<file path="src/rtl/rr_arbiter8_pkg.sv">
`default_nettype none
// ============================================================================
// Module   : rr_arbiter8_pkg
// Brief    : Shared constants, state encoding and lowest-set-bit encoder for
//            the 8-way round-robin arbiter.
// Revision : 1.0
// ============================================================================
package rr_arbiter8_pkg;

    localparam int N_REQ        = 8;
    localparam int ID_W         = 3;
    localparam int MAX_HOLD_DEF = 16;

    typedef enum logic {
        IDLE  = 1'b0,
        GRANT = 1'b1
    } state_e;

    // Index of the lowest set bit; 0 when the vector is empty.
    function automatic logic [ID_W-1:0] lsb_index(input logic [N_REQ-1:0] v);
        logic [ID_W-1:0] idx;
        idx = '0;
        for (int i = N_REQ - 1; i >= 0; i--) begin
            if (v[i]) begin
                idx = ID_W'(i);
            end
        end
        return idx;
    endfunction

endpackage
`default_nettype wire

</file>
<file path="src/rtl/rr_pick8.sv">
`default_nettype none
// ============================================================================
// Module   : rr_pick8
// Brief    : Combinational round-robin pick: lowest request strictly above
//            the last owner, falling back to the lowest request overall.
// Revision : 1.0
// ============================================================================
module rr_pick8
    import rr_arbiter8_pkg::*;
(
    input  logic [N_REQ-1:0] req,
    input  logic [ID_W-1:0]  last,
    output logic [ID_W-1:0]  winner,
    output logic             found
);

    logic [N_REQ-1:0] above_last;
    logic [N_REQ-1:0] masked;
    logic [ID_W-1:0]  win_masked;
    logic [ID_W-1:0]  win_any;

    for (genvar i = 0; i < N_REQ; i++) begin : g_mask
        assign above_last[i] = (ID_W'(i) > last);
    end

    always_comb begin
        masked     = req & above_last;
        win_masked = lsb_index(masked);
        win_any    = lsb_index(req);
        winner     = (|masked) ? win_masked : win_any;
        found      = |req;
    end

endmodule
`default_nettype wire

</file>
<file path="src/rtl/rr_arbiter8.sv">
`default_nettype none
// ============================================================================
// Module   : rr_arbiter8
// Brief    : 8-requester round-robin arbiter with registered one-hot grant.
//            Optional hold-time preemption enabled by macro GRANT_TIMEOUT_EN.
// Revision : 1.0
// ============================================================================
module rr_arbiter8
    import rr_arbiter8_pkg::*;
#(
    parameter int MAX_HOLD = MAX_HOLD_DEF,
    parameter int HOLD_W   = 8
) (
    input  logic             clk,
    input  logic             rst_n,
    input  logic [N_REQ-1:0] req,
    output logic [N_REQ-1:0] gnt,
    output logic [ID_W-1:0]  gnt_id,
    output logic             gnt_valid,
    output logic             none
);

    if (MAX_HOLD < 2 || MAX_HOLD > 256 || (2 ** HOLD_W) < MAX_HOLD) begin : g_bad_params
        $error("rr_arbiter8: MAX_HOLD/HOLD_W out of legal range");
    end

    state_e           state_q, state_d;
    logic [N_REQ-1:0] gnt_q, gnt_d;
    logic [ID_W-1:0]  gnt_id_q, gnt_id_d;
    logic             gnt_valid_q, gnt_valid_d;
    logic             none_q, none_d;
    logic [ID_W-1:0]  last_q, last_d;
`ifdef GRANT_TIMEOUT_EN
    logic [HOLD_W-1:0] hold_q, hold_d;
`endif

    logic [ID_W-1:0] winner;
    logic            found;
    logic            take;

    // last_q always equals the current owner while in GRANT, so the pick
    // automatically demotes the owner to lowest priority.
    rr_pick8 u_pick (
        .req    (req),
        .last   (last_q),
        .winner (winner),
        .found  (found)
    );

    always_comb begin
        state_d     = state_q;
        gnt_d       = gnt_q;
        gnt_id_d    = gnt_id_q;
        gnt_valid_d = gnt_valid_q;
        none_d      = none_q;
        last_d      = last_q;
        take        = 1'b0;
`ifdef GRANT_TIMEOUT_EN
        hold_d      = hold_q;
`endif

        unique case (state_q)
            IDLE: begin
                take = found;
            end
            GRANT: begin
                if (req[gnt_id_q]) begin
`ifdef GRANT_TIMEOUT_EN
                    if (hold_q == HOLD_W'(MAX_HOLD - 1)) begin
                        take = |(req & ~gnt_q);
                    end else begin
                        hold_d = hold_q + HOLD_W'(1);
                    end
`endif
                end else if (found) begin
                    take = 1'b1;
                end else begin
                    state_d     = IDLE;
                    gnt_d       = '0;
                    gnt_id_d    = '0;
                    gnt_valid_d = 1'b0;
                    none_d      = 1'b1;
                end
            end
            default: begin
                state_d = IDLE;
            end
        endcase

        if (take) begin
            state_d     = GRANT;
            gnt_d       = N_REQ'(1) << winner;
            gnt_id_d    = winner;
            gnt_valid_d = 1'b1;
            none_d      = 1'b0;
            last_d      = winner;
`ifdef GRANT_TIMEOUT_EN
            hold_d      = '0;
`endif
        end
    end

    always_ff @(posedge clk or negedge rst_n) begin
        if (!rst_n) begin
            state_q     <= IDLE;
            gnt_q       <= '0;
            gnt_id_q    <= '0;
            gnt_valid_q <= 1'b0;
            none_q      <= 1'b1;
            last_q      <= ID_W'(N_REQ - 1);
`ifdef GRANT_TIMEOUT_EN
            hold_q      <= '0;
`endif
        end else begin
            state_q     <= state_d;
            gnt_q       <= gnt_d;
            gnt_id_q    <= gnt_id_d;
            gnt_valid_q <= gnt_valid_d;
            none_q      <= none_d;
            last_q      <= last_d;
`ifdef GRANT_TIMEOUT_EN
            hold_q      <= hold_d;
`endif
        end
    end

    assign gnt       = gnt_q;
    assign gnt_id    = gnt_id_q;
    assign gnt_valid = gnt_valid_q;
    assign none      = none_q;

endmodule
`default_nettype wire

</file>
<file path="config.mk">
export PLATFORM = ihp-sg13g2
export DESIGN_NAME = rr_arbiter8
export DESIGN_NICKNAME = d
export VERILOG_FILES = /design/src/rtl/rr_arbiter8_pkg.sv /design/src/rtl/rr_pick8.sv /design/src/rtl/rr_arbiter8.sv
export SDC_FILE = /design/constraint.sdc
export NUM_CORES = 1
export LEC_CHECK = 0
export BUFFER_PORTS_ARGS = -buffer_cell sg13g2_buf_2
export CORE_AREA = 25 25 88 91
export CTS_BUF_LIST = sg13g2_buf_4 sg13g2_buf_8
export CTS_CLUSTER_SIZE = 8
export DETAILED_ROUTE_END_ITERATION = 8
export DIE_AREA = 0 0 113 116
export HOLD_SLACK_MARGIN = 0.1
export PLACE_DENSITY = 0.82
export SLEW_MARGIN = 20
export SYNTH_ARGS = -nofsm -noshare
export SYNTH_HDL_FRONTEND = slang
export SYNTH_SLANG_ARGS = --single-unit
</file>
<file path="constraint.sdc">
create_clock -name clk -period 2.1 [get_ports clk]
set_clock_uncertainty 0.2 [all_clocks]
set_input_delay 0.105 -clock clk [delete_from_list [all_inputs] [get_ports clk]]
set_output_delay 0.105 -clock clk [all_outputs]
set_load 0.05 [all_outputs]
</file>
==> results of run 1 <==
cell usage after synthesis:
cell type / count
mux2_1: 2
nor2b_1: 2
buf_8: 3
nor4_2: 1
a21oi_1: 5
or3_1: 1
a22oi_1: 4
a221oi_1: 1
nand4_1: 2
mux4_1: 1
nor2_1: 3
nor3_1: 1
nor4_1: 1
or2_1: 5
inv_1: 5
o21ai_1: 21
nand3b_1: 1
nand2_1: 24
and2_1: 5
a21o_1: 4
nand2b_1: 6
nand3_1: 4
and3_1: 2
dfrbpq_1: 17
buf_4: 1
and4_1: 1
nand2_2: 1
worst max-delay path, stage by stage:
cell,delay (ps)
dlygate4sd3_1,360
buf_2,80
nor4_2,190
dlygate4sd3_1,420
nand2_1,90
o21ai_1,190
buf_1,210
nand2_1,90
o21ai_1,50
cell type report:
cell class	instances	area, µm²	area share
clock buffer	5	72.6	0.0314
clock inverter	3	16.3	0.00707
inverter	5	27.2	0.0118
multi-input combinational	98	954	0.413
sequential	17	833	0.361
timing repair buffer	38	406	0.176
through the flow:
step | total power, µW | cells | instance area [µm²] | utilization | worst slack, ps
floorplan | 1230 | 124 | 1900 | - | 601
global placement | 1340 | 148 | 2060 | 0.513 | 552
detailed placement | 1360 | 148 | 2060 | 0.513 | 471
CTS | 1570 | 166 | 2310 | 0.576 | 170
global route | 1670 | 166 | 2310 | 0.576 | 33.2
finish | 1570 | 166 | 2310 | 0.576 | 152
layer usage:
layer   vias up  part of all wire  GRT usage
Metal1      531                 -          -
Metal2      489              0.61      0.134
Metal5        -                 0          0
Metal4        0             0.040          0
Metal3       35              0.35     0.0540
final timing paths:
check	startpoint	to	slack, ps
setup / recovery	req[3]	gnt[6]	150
hold / removal	gnt[0]	gnt[0]	100
setup reg to reg	gnt_id[0]	gnt[6]	500
hold reg to reg	gnt[0]	gnt[0]	100
max in group asynchronous	rst_n	gnt[3]	1150
min in group asynchronous	rst_n	gnt[6]	270
cells by family (layout without fill, tap and decap cells):
kind of cell	after synthesis	in the layout	share of synthesized area
buf+inv	9	51	0.0592
flops	17	17	0.438
compound gates	35	35	0.181
mux	3	3	0.0392
simple gates	60	60	0.282
flip-flops by register name, summed over array words and instances (netlist names):
name / count
gnt: 8
gnt_id: 3
last_q: 3
gnt_valid: 1
none: 1
state_q: 1
power groups by stage:
stage / Clock (µW) / Combinational [µW] / Sequential, µW
after global routing: 181 / 808 / 683
after CTS: 168 / 729 / 669
after detailed placement: 0 / 687 / 676
final: 166 / 734 / 670
after global placement: 0 / 671 / 674
after floorplan: 0 / 458 / 770
==> results.json, run 1 <==
{
  "switching_power_uw": 588,
  "cts_hold_buffers": 10,
  "fin_setup_tns_ps": 0,
  "fmax_mhz": 513,
  "grt_pass1_vias": 1016,
  "cts_buffers": 5,
  "drcViolationCount": 0,
  "grt_use_total": 0.0449,
  "first_pass_iters": 4,
  "maxSlewHeadroom": 0.880,
  "wl_metal4_um": 159,
  "hold_violations": 0,
  "peakVddDrop_mv": 6.40,
  "grt_max_degree": 9,
  "synth_warnings": 1,
  "clk_pin_slew_worst_paths_ps": 40,
  "drv_fanout": 0,
  "die_w_um": 113,
  "coreArea_mm2": 0.00401,
  "worst_pin_slew_ps": 302,
  "power_frac_clock": 0.106,
  "syn_area_per_cell_um2": 15.3,
  "cts_sinks": 17,
  "powerDensity_mw_per_mm2": 680,
  "taps": 0,
  "arrival_ps": 1790,
  "grt_first_pass_wirelength_um": 6600,
  "antenna_cells": 0,
  "fill_cells": 216,
  "wl_metal2_um": 2400,
  "yosys-top-cells-area": "dfrbpq_1, o21ai_1, nand2_1",
  "max_cap_violations": 0,
  "routed_via_density": 6.36,
  "fin_crit_ps": 1950,
  "cts_tree": "built",
  "clk-insertion-delay-late_ps": 180,
  "layout.nets": 175,
  "syn_inst": 124,
  "synth_cell_type_count": 27,
  "synth_top_cell_by_area": "dfrbpq_1",
  "status": "finished, final reports clean",
  "grt_overflow_total": 0,
  "post_cts_resized": 0,
  "vias": 1055,
  "final_cell_mix": "nand2_1, buf_2, o21ai_1",
  "antenna_found_initial": 0,
  "swShare": 0.375,
  "comb_power_share": 0.468,
  "ys_seq_elements": 17,
  "rows": 17,
  "htreeDepth": 2,
  "hold_depth": 2,
  "critPathKind": "input pin to flip-flop",
  "required_ps": 1940,
  "leakage_uw": 0.121,
  "ant_nets": 0,
  "rsz0062_at_grt": "false",
  "wire_per_inst_um": 23.7,
  "final_common_cell": "nand2_1",
  "io_buffers": 22,
  "gp_congestion": 0.462,
  "period_share": 0.928,
  "synth_fp_nets": 134,
  "drive_gt1_frac": 0.175,
  "seq_power_share": 0.426,
  "root_buffer": "buf_4",
  "die_area_mm2": 0.0131,
  "hold_slack_ps": 95.4,
  "ios": 23,
  "wl_um": 3930,
  "seq_area_frac_synth": 0.438,
  "cp-end-kind": "flip-flop",
  "post-dp-hpwl_um": 3060,
  "syn2layout_area_growth_pct": 21.6,
  "reg2regPathDepth": 7,
  "setup_viol": 0,
  "netlist_area_mm2": 0.00190,
  "hold_path_class": "flip-flop to flip-flop",
  "start_util": 0.474,
  "synth_top_area_share": 0.438,
  "slew_violations": 0,
  "cp_max_fo": 8,
  "p_int_uw": 982,
  "die_h_um": 116,
  "cts_max_path_buffers": 2,
  "first_iter_violations": 117,
  "wl_metal3_um": 1370,
  "postCtsSetupRepairBufs": 0,
  "start_kind": "input pin"
}
Power figures use the tool's default switching activity.
==> run 2: changes to the inputs <==
--- a/config.mk
+++ b/config.mk
@@ -13,5 +13,5 @@
 export DIE_AREA = 0 0 113 116
 export HOLD_SLACK_MARGIN = 0.1
-export PLACE_DENSITY = 0.82
+export PLACE_DENSITY = 0.72
 export SLEW_MARGIN = 20
 export SYNTH_ARGS = -nofsm -noshare
==> constraint.sdc (replaced) <==
create_clock -name clk -period 2.1 [get_ports clk]
set_clock_uncertainty 0.2 [all_clocks]
set_input_delay 0 -clock clk [delete_from_list [all_inputs] [get_ports clk]]
set_output_delay 0 -clock clk [all_outputs]
set_load 0.05 [all_outputs]
==> results.json, run 2 (same netlist as run 1, synthesis figures left out) <==
{
  "cp_max_fo": 8,
  "final_common_cell": "nand2_1",
  "powerDensity_mw_per_mm2": 677,
  "antenna_found_initial": 0,
  "final_cell_mix": "nand2_1, buf_2, o21ai_1",
  "cts_buffers": 5,
  "slowest_stage": "dlygate4sd3_1",
  "rows": 17,
  "multi_input_area_um2": 954,
  "taps": 0,
  "cpMostUsedCell": "dlygate4sd3_1",
  "cts_tree": "built",
  "fmax_mhz": 508,
  "arrival_ps": 1830,
  "first_pass_iters": 4,
  "setup_viol": 0,
  "grt_first_pass_wirelength_um": 6800,
  "fin_setup_tns_ps": 0,
  "ios": 23,
  "drv_fanout": 0,
  "vias": 1061,
  "start_util": 0.474,
  "period_share": 0.937,
  "io_buffers": 22,
  "critical-path-max-stage-delay_ps": 460,
  "routed_via_density": 6.28,
  "grt_overflow_total": 0,
  "start_kind": "input pin",
  "layout.nets": 178,
  "syn2layout_area_growth_pct": 24.2,
  "leakage_uw": 0.117,
  "cp-end-kind": "flip-flop",
  "gp_congestion": 0.453,
  "critPathKind": "input pin to flip-flop",
  "maxSlewHeadroom": 0.880,
  "drcViolationCount": 0,
  "regArea_um2": 833,
  "cts_sinks": 17,
  "die_w_um": 113,
  "htreeDepth": 2,
  "required_ps": 1960,
  "antenna_cells": 0,
  "worst_path_dominant_cell_family": "buffers and inverters",
  "peakVddDrop_mv": 9.42,
  "coreArea_mm2": 0.00401,
  "clk-insertion-delay-late_ps": 180,
  "ant_nets": 0,
  "slew_violations": 0,
  "grt_use_total": 0.0466,
  "status": "finished, final reports clean",
  "hold_path_class": "flip-flop to flip-flop",
  "critPathBufInv": 4,
  "die_h_um": 116,
  "path_cells": "dlygate4sd3_1 -> buf_2 -> nor4_1 -> dlygate4sd3_1 -> nand2_1 -> nand2_2 -> nand2_1 -> dlygate4sd3_1",
  "drive_gt1_frac": 0.172,
  "largest_reg_flops": 8,
  "grt_pass1_vias": 1044,
  "fill_cells": 223,
  "power.total_uw": 1600,
  "wl_um": 4180,
  "root_buffer": "buf_4",
  "post-route-util": 0.588,
  "worst_pin_slew_ps": 302,
  "first_iter_violations": 132,
  "grt_max_degree": 9,
  "fin_crit_ps": 1970,
  "cts_max_path_buffers": 2,
  "post-dp-hpwl_um": 3170,
  "die_area_mm2": 0.0131,
  "hold_violations": 0,
  "max_cap_violations": 0,
  "wire_per_inst_um": 24.7,
  "clk_pin_slew_worst_paths_ps": 40,
  "rsz0062_at_grt": "false"
}
run 2: changes by cell type in the layout (fill, tap and decap cells not counted):
| cell | delta |
|---|---|
| dlygate4sd3_1 | +3 |
run 2: what timing repair did:
item | in CTS | in global routing
setup buffers | 0 | 0
hold buffers | 13 | 0
resized for setup | 0 | 0
hold endpoints to repair | 23 | 0
run 2: area by class of cell:
type | count | area share
inverters | 5 | 0.0115
flip-flops and latches | 17 | 0.353
clock buffers | 5 | 0.0308
multi-input cells | 98 | 0.405
clock inverters | 3 | 0.00692
repair buffers | 41 | 0.193
run 2: stage by stage:
step,setup slack [ps],cell area [µm²],hold WS (ps),std cells
final,133,2360,104,169
after global routing,20.5,2360,115,169
after CTS,233,2360,103,169
after detailed placement,492,2060,13.8,148
after global placement,553,2060,2.19,148
after floorplan,601,1900,-103,124
run 2: path summary, 6_finish.rpt:
check | from | to | slack [ps] | cells after the start
worst max-delay path | req[6] | none | 130 | 8
worst min-delay path | gnt_valid | gnt_valid | 100 | 2
worst max register to register | gnt_id[0] | none | 360 | 6
worst min register to register | gnt_valid | gnt_valid | 100 | 2
max in group asynchronous | rst_n | gnt[3] | 1210 | 3
min in group asynchronous | rst_n | gnt[4] | 190 | 2
run 2: report_power, final:
part           switching [µW]  internal (µW)
Clock                    74.9           91.6
Sequential               69.5            606
Combinational             454            301
run 2: routing by layer:
| metal | GRT usage | up-vias | routed length (µm) |
|---|---|---|---|
| Metal5 | 0 | - | 0 |
| Metal4 | 0 | 0 | 150 |
| Metal3 | 0.0582 | 27 | 1490 |
| Metal2 | 0.136 | 497 | 2530 |
| Metal1 | - | 537 | - |
run 2: worst min-delay path, cell delays in order, from the launching register on:
cell	delay, ps
dfrbpq_1	180
nand2_1	30
nand2_1	50
==> run 3: changes to the inputs <==
REMOVE_ABC_BUFFERS = 1   (was unset)
==> results.json, run 3 (same netlist as run 1, synthesis figures left out) <==
{
  "status": "finished, final reports clean",
  "syn2layout_area_growth_pct": 25.0,
  "layout.nets": 179,
  "drv_fanout": 0,
  "peakVddDrop_mv": 5.05,
  "leakage_uw": 0.116,
  "worst_path_dominant_cell_family": "buffers and inverters",
  "setup_viol": 0,
  "clk_pin_slew_worst_paths_ps": 40,
  "switching_power_uw": 576,
  "critPathKind": "input pin to flip-flop",
  "grt_pass1_vias": 1025,
  "grt_use_total": 0.0433,
  "drcViolationCount": 0,
  "clk-insertion-delay-late_ps": 190,
  "wl_metal3_um": 1800,
  "setup_ws_ps": 228,
  "antenna_found_initial": 0,
  "final_common_cell": "nand2_1",
  "start_util": 0.474,
  "wl_metal4_um": 67,
  "path_cells": "dlygate4sd3_1 -> buf_2 -> nor4_1 -> dlygate4sd3_1 -> nand2_1 -> nand2_2 -> nand2_1 -> dlygate4sd3_1",
  "fin_crit_ps": 1870,
  "arrival_ps": 1740,
  "p_int_uw": 1010,
  "gp_congestion": 0.506,
  "cp-end-kind": "flip-flop",
  "rsz0062_at_grt": "false",
  "post-dp-hpwl_um": 2900,
  "dp_worst_setup_slack_ps": 524,
  "die_area_mm2": 0.0131,
  "critical-path-max-stage-delay_ps": 440,
  "ios": 23,
  "cts_buffers": 5,
  "swShare": 0.363,
  "drive_gt1_frac": 0.171,
  "routed_via_density": 6.12,
  "htreeDepth": 2,
  "ant_nets": 0,
  "cts_max_path_buffers": 2,
  "rows": 17,
  "cts_tree": "built",
  "first_iter_violations": 83,
  "max_cap_violations": 0,
  "worst_pin_slew_ps": 254,
  "power_frac_clock": 0.108,
  "first_pass_iters": 4,
  "antenna_cells": 0,
  "vias": 1040,
  "fin_setup_tns_ps": 0,
  "slowest_stage": "dlygate4sd3_1",
  "comb_power_share": 0.471,
  "cts_sinks": 17,
  "grt_max_degree": 9,
  "critPathBufInv": 4,
  "wl_metal2_um": 1990,
  "cp_max_fo": 8,
  "wire_per_inst_um": 22.7,
  "hold_path_class": "input pin to flip-flop",
  "cpMostUsedCell": "dlygate4sd3_1",
  "maxSlewHeadroom": 0.899,
  "root_buffer": "buf_4",
  "taps": 0,
  "slew_violations": 0,
  "hold_violations": 0,
  "final_cell_mix": "nand2_1, buf_2, o21ai_1",
  "io_buffers": 22,
  "top_layer_used": "Metal4",
  "period_share": 0.891,
  "coreArea_mm2": 0.00401,
  "fmax_mhz": 534,
  "fill_cells": 225,
  "required_ps": 1970,
  "die_h_um": 116,
  "seq_power_share": 0.421,
  "wl_um": 3860,
  "grt_overflow_total": 0,
  "die_w_um": 113,
  "grt_first_pass_wirelength_um": 6390,
  "largest_reg_flops": 8,
  "powerDensity_mw_per_mm2": 668,
  "start_kind": "input pin",
  "hold_slack_ps": 108
}
==> run 3: cell types whose count changed in the layout (fill, tap and decap cells not counted) <==
| cell | before | now |
|---|---|---|
| dlygate4sd3_1 | 13 | 14 |
==> run 3: power by group through the flow <==
stage	clock, µW	combinational, µW	sequential (µW)
6_report	171	748	668
5_1_grt	189	825	683
4_1_cts	173	750	669
3_5_place_dp	0	681	675
3_3_place_gp	0	675	672
2_1_floorplan	0	384	784
==> run 3: through the flow <==
step                cells   util  area, µm²  total power [µW]
finish                170  0.592       2380              1590
global route          170  0.592       2380              1700
CTS                   170  0.592       2380              1590
detailed placement    148  0.513       2060              1360
global placement      148  0.513       2060              1350
floorplan             120      -       1810              1170
==> run 3: per-layer routing <==
| layer | GRT usage | vias to the layer above |
|---|---|---|
| Metal5 | 0 | - |
| Metal4 | 0 | 0 |
| Metal3 | 0.0677 | 26 |
| Metal2 | 0.109 | 477 |
| Metal1 | - | 537 |
==> run 3: path summary, 6_finish.rpt <==
kind                            slack (ps)         to  cells after the start  startpoint
worst max-delay path                   230       none                      8      req[6]
worst min-delay path                   110  gnt_id[1]                      4      req[1]
worst max register to register         420       none                      6   gnt_id[0]
worst min register to register         110     gnt[3]                      2      gnt[3]
max in group asynchronous             1240     gnt[0]                      3       rst_n
min in group asynchronous              170     gnt[2]                      2       rst_n
==> run 3: what timing repair did <==
action,4_1_cts,5_1_grt
hold buffers,14,0
setup buffers,0,0
gates resized for setup,0,0
setup endpoints to repair,0,0
hold endpoints to repair,30,0
==> run 3: final cells by class <==
cell class              count  area (µm²)  area share
repair buffers             42         472       0.199
inverters                   5        27.2      0.0115
clock inverters             3        16.3     0.00688
flip-flops and latches     17         833       0.351
clock buffers               5        72.6      0.0306
multi-input cells          98         954       0.402
==> run 3: tightest hold or removal path, stage by stage <==
cell     delay, ps
buf_2          100
nor3_1          70
a22oi_1        200
o21ai_1         80
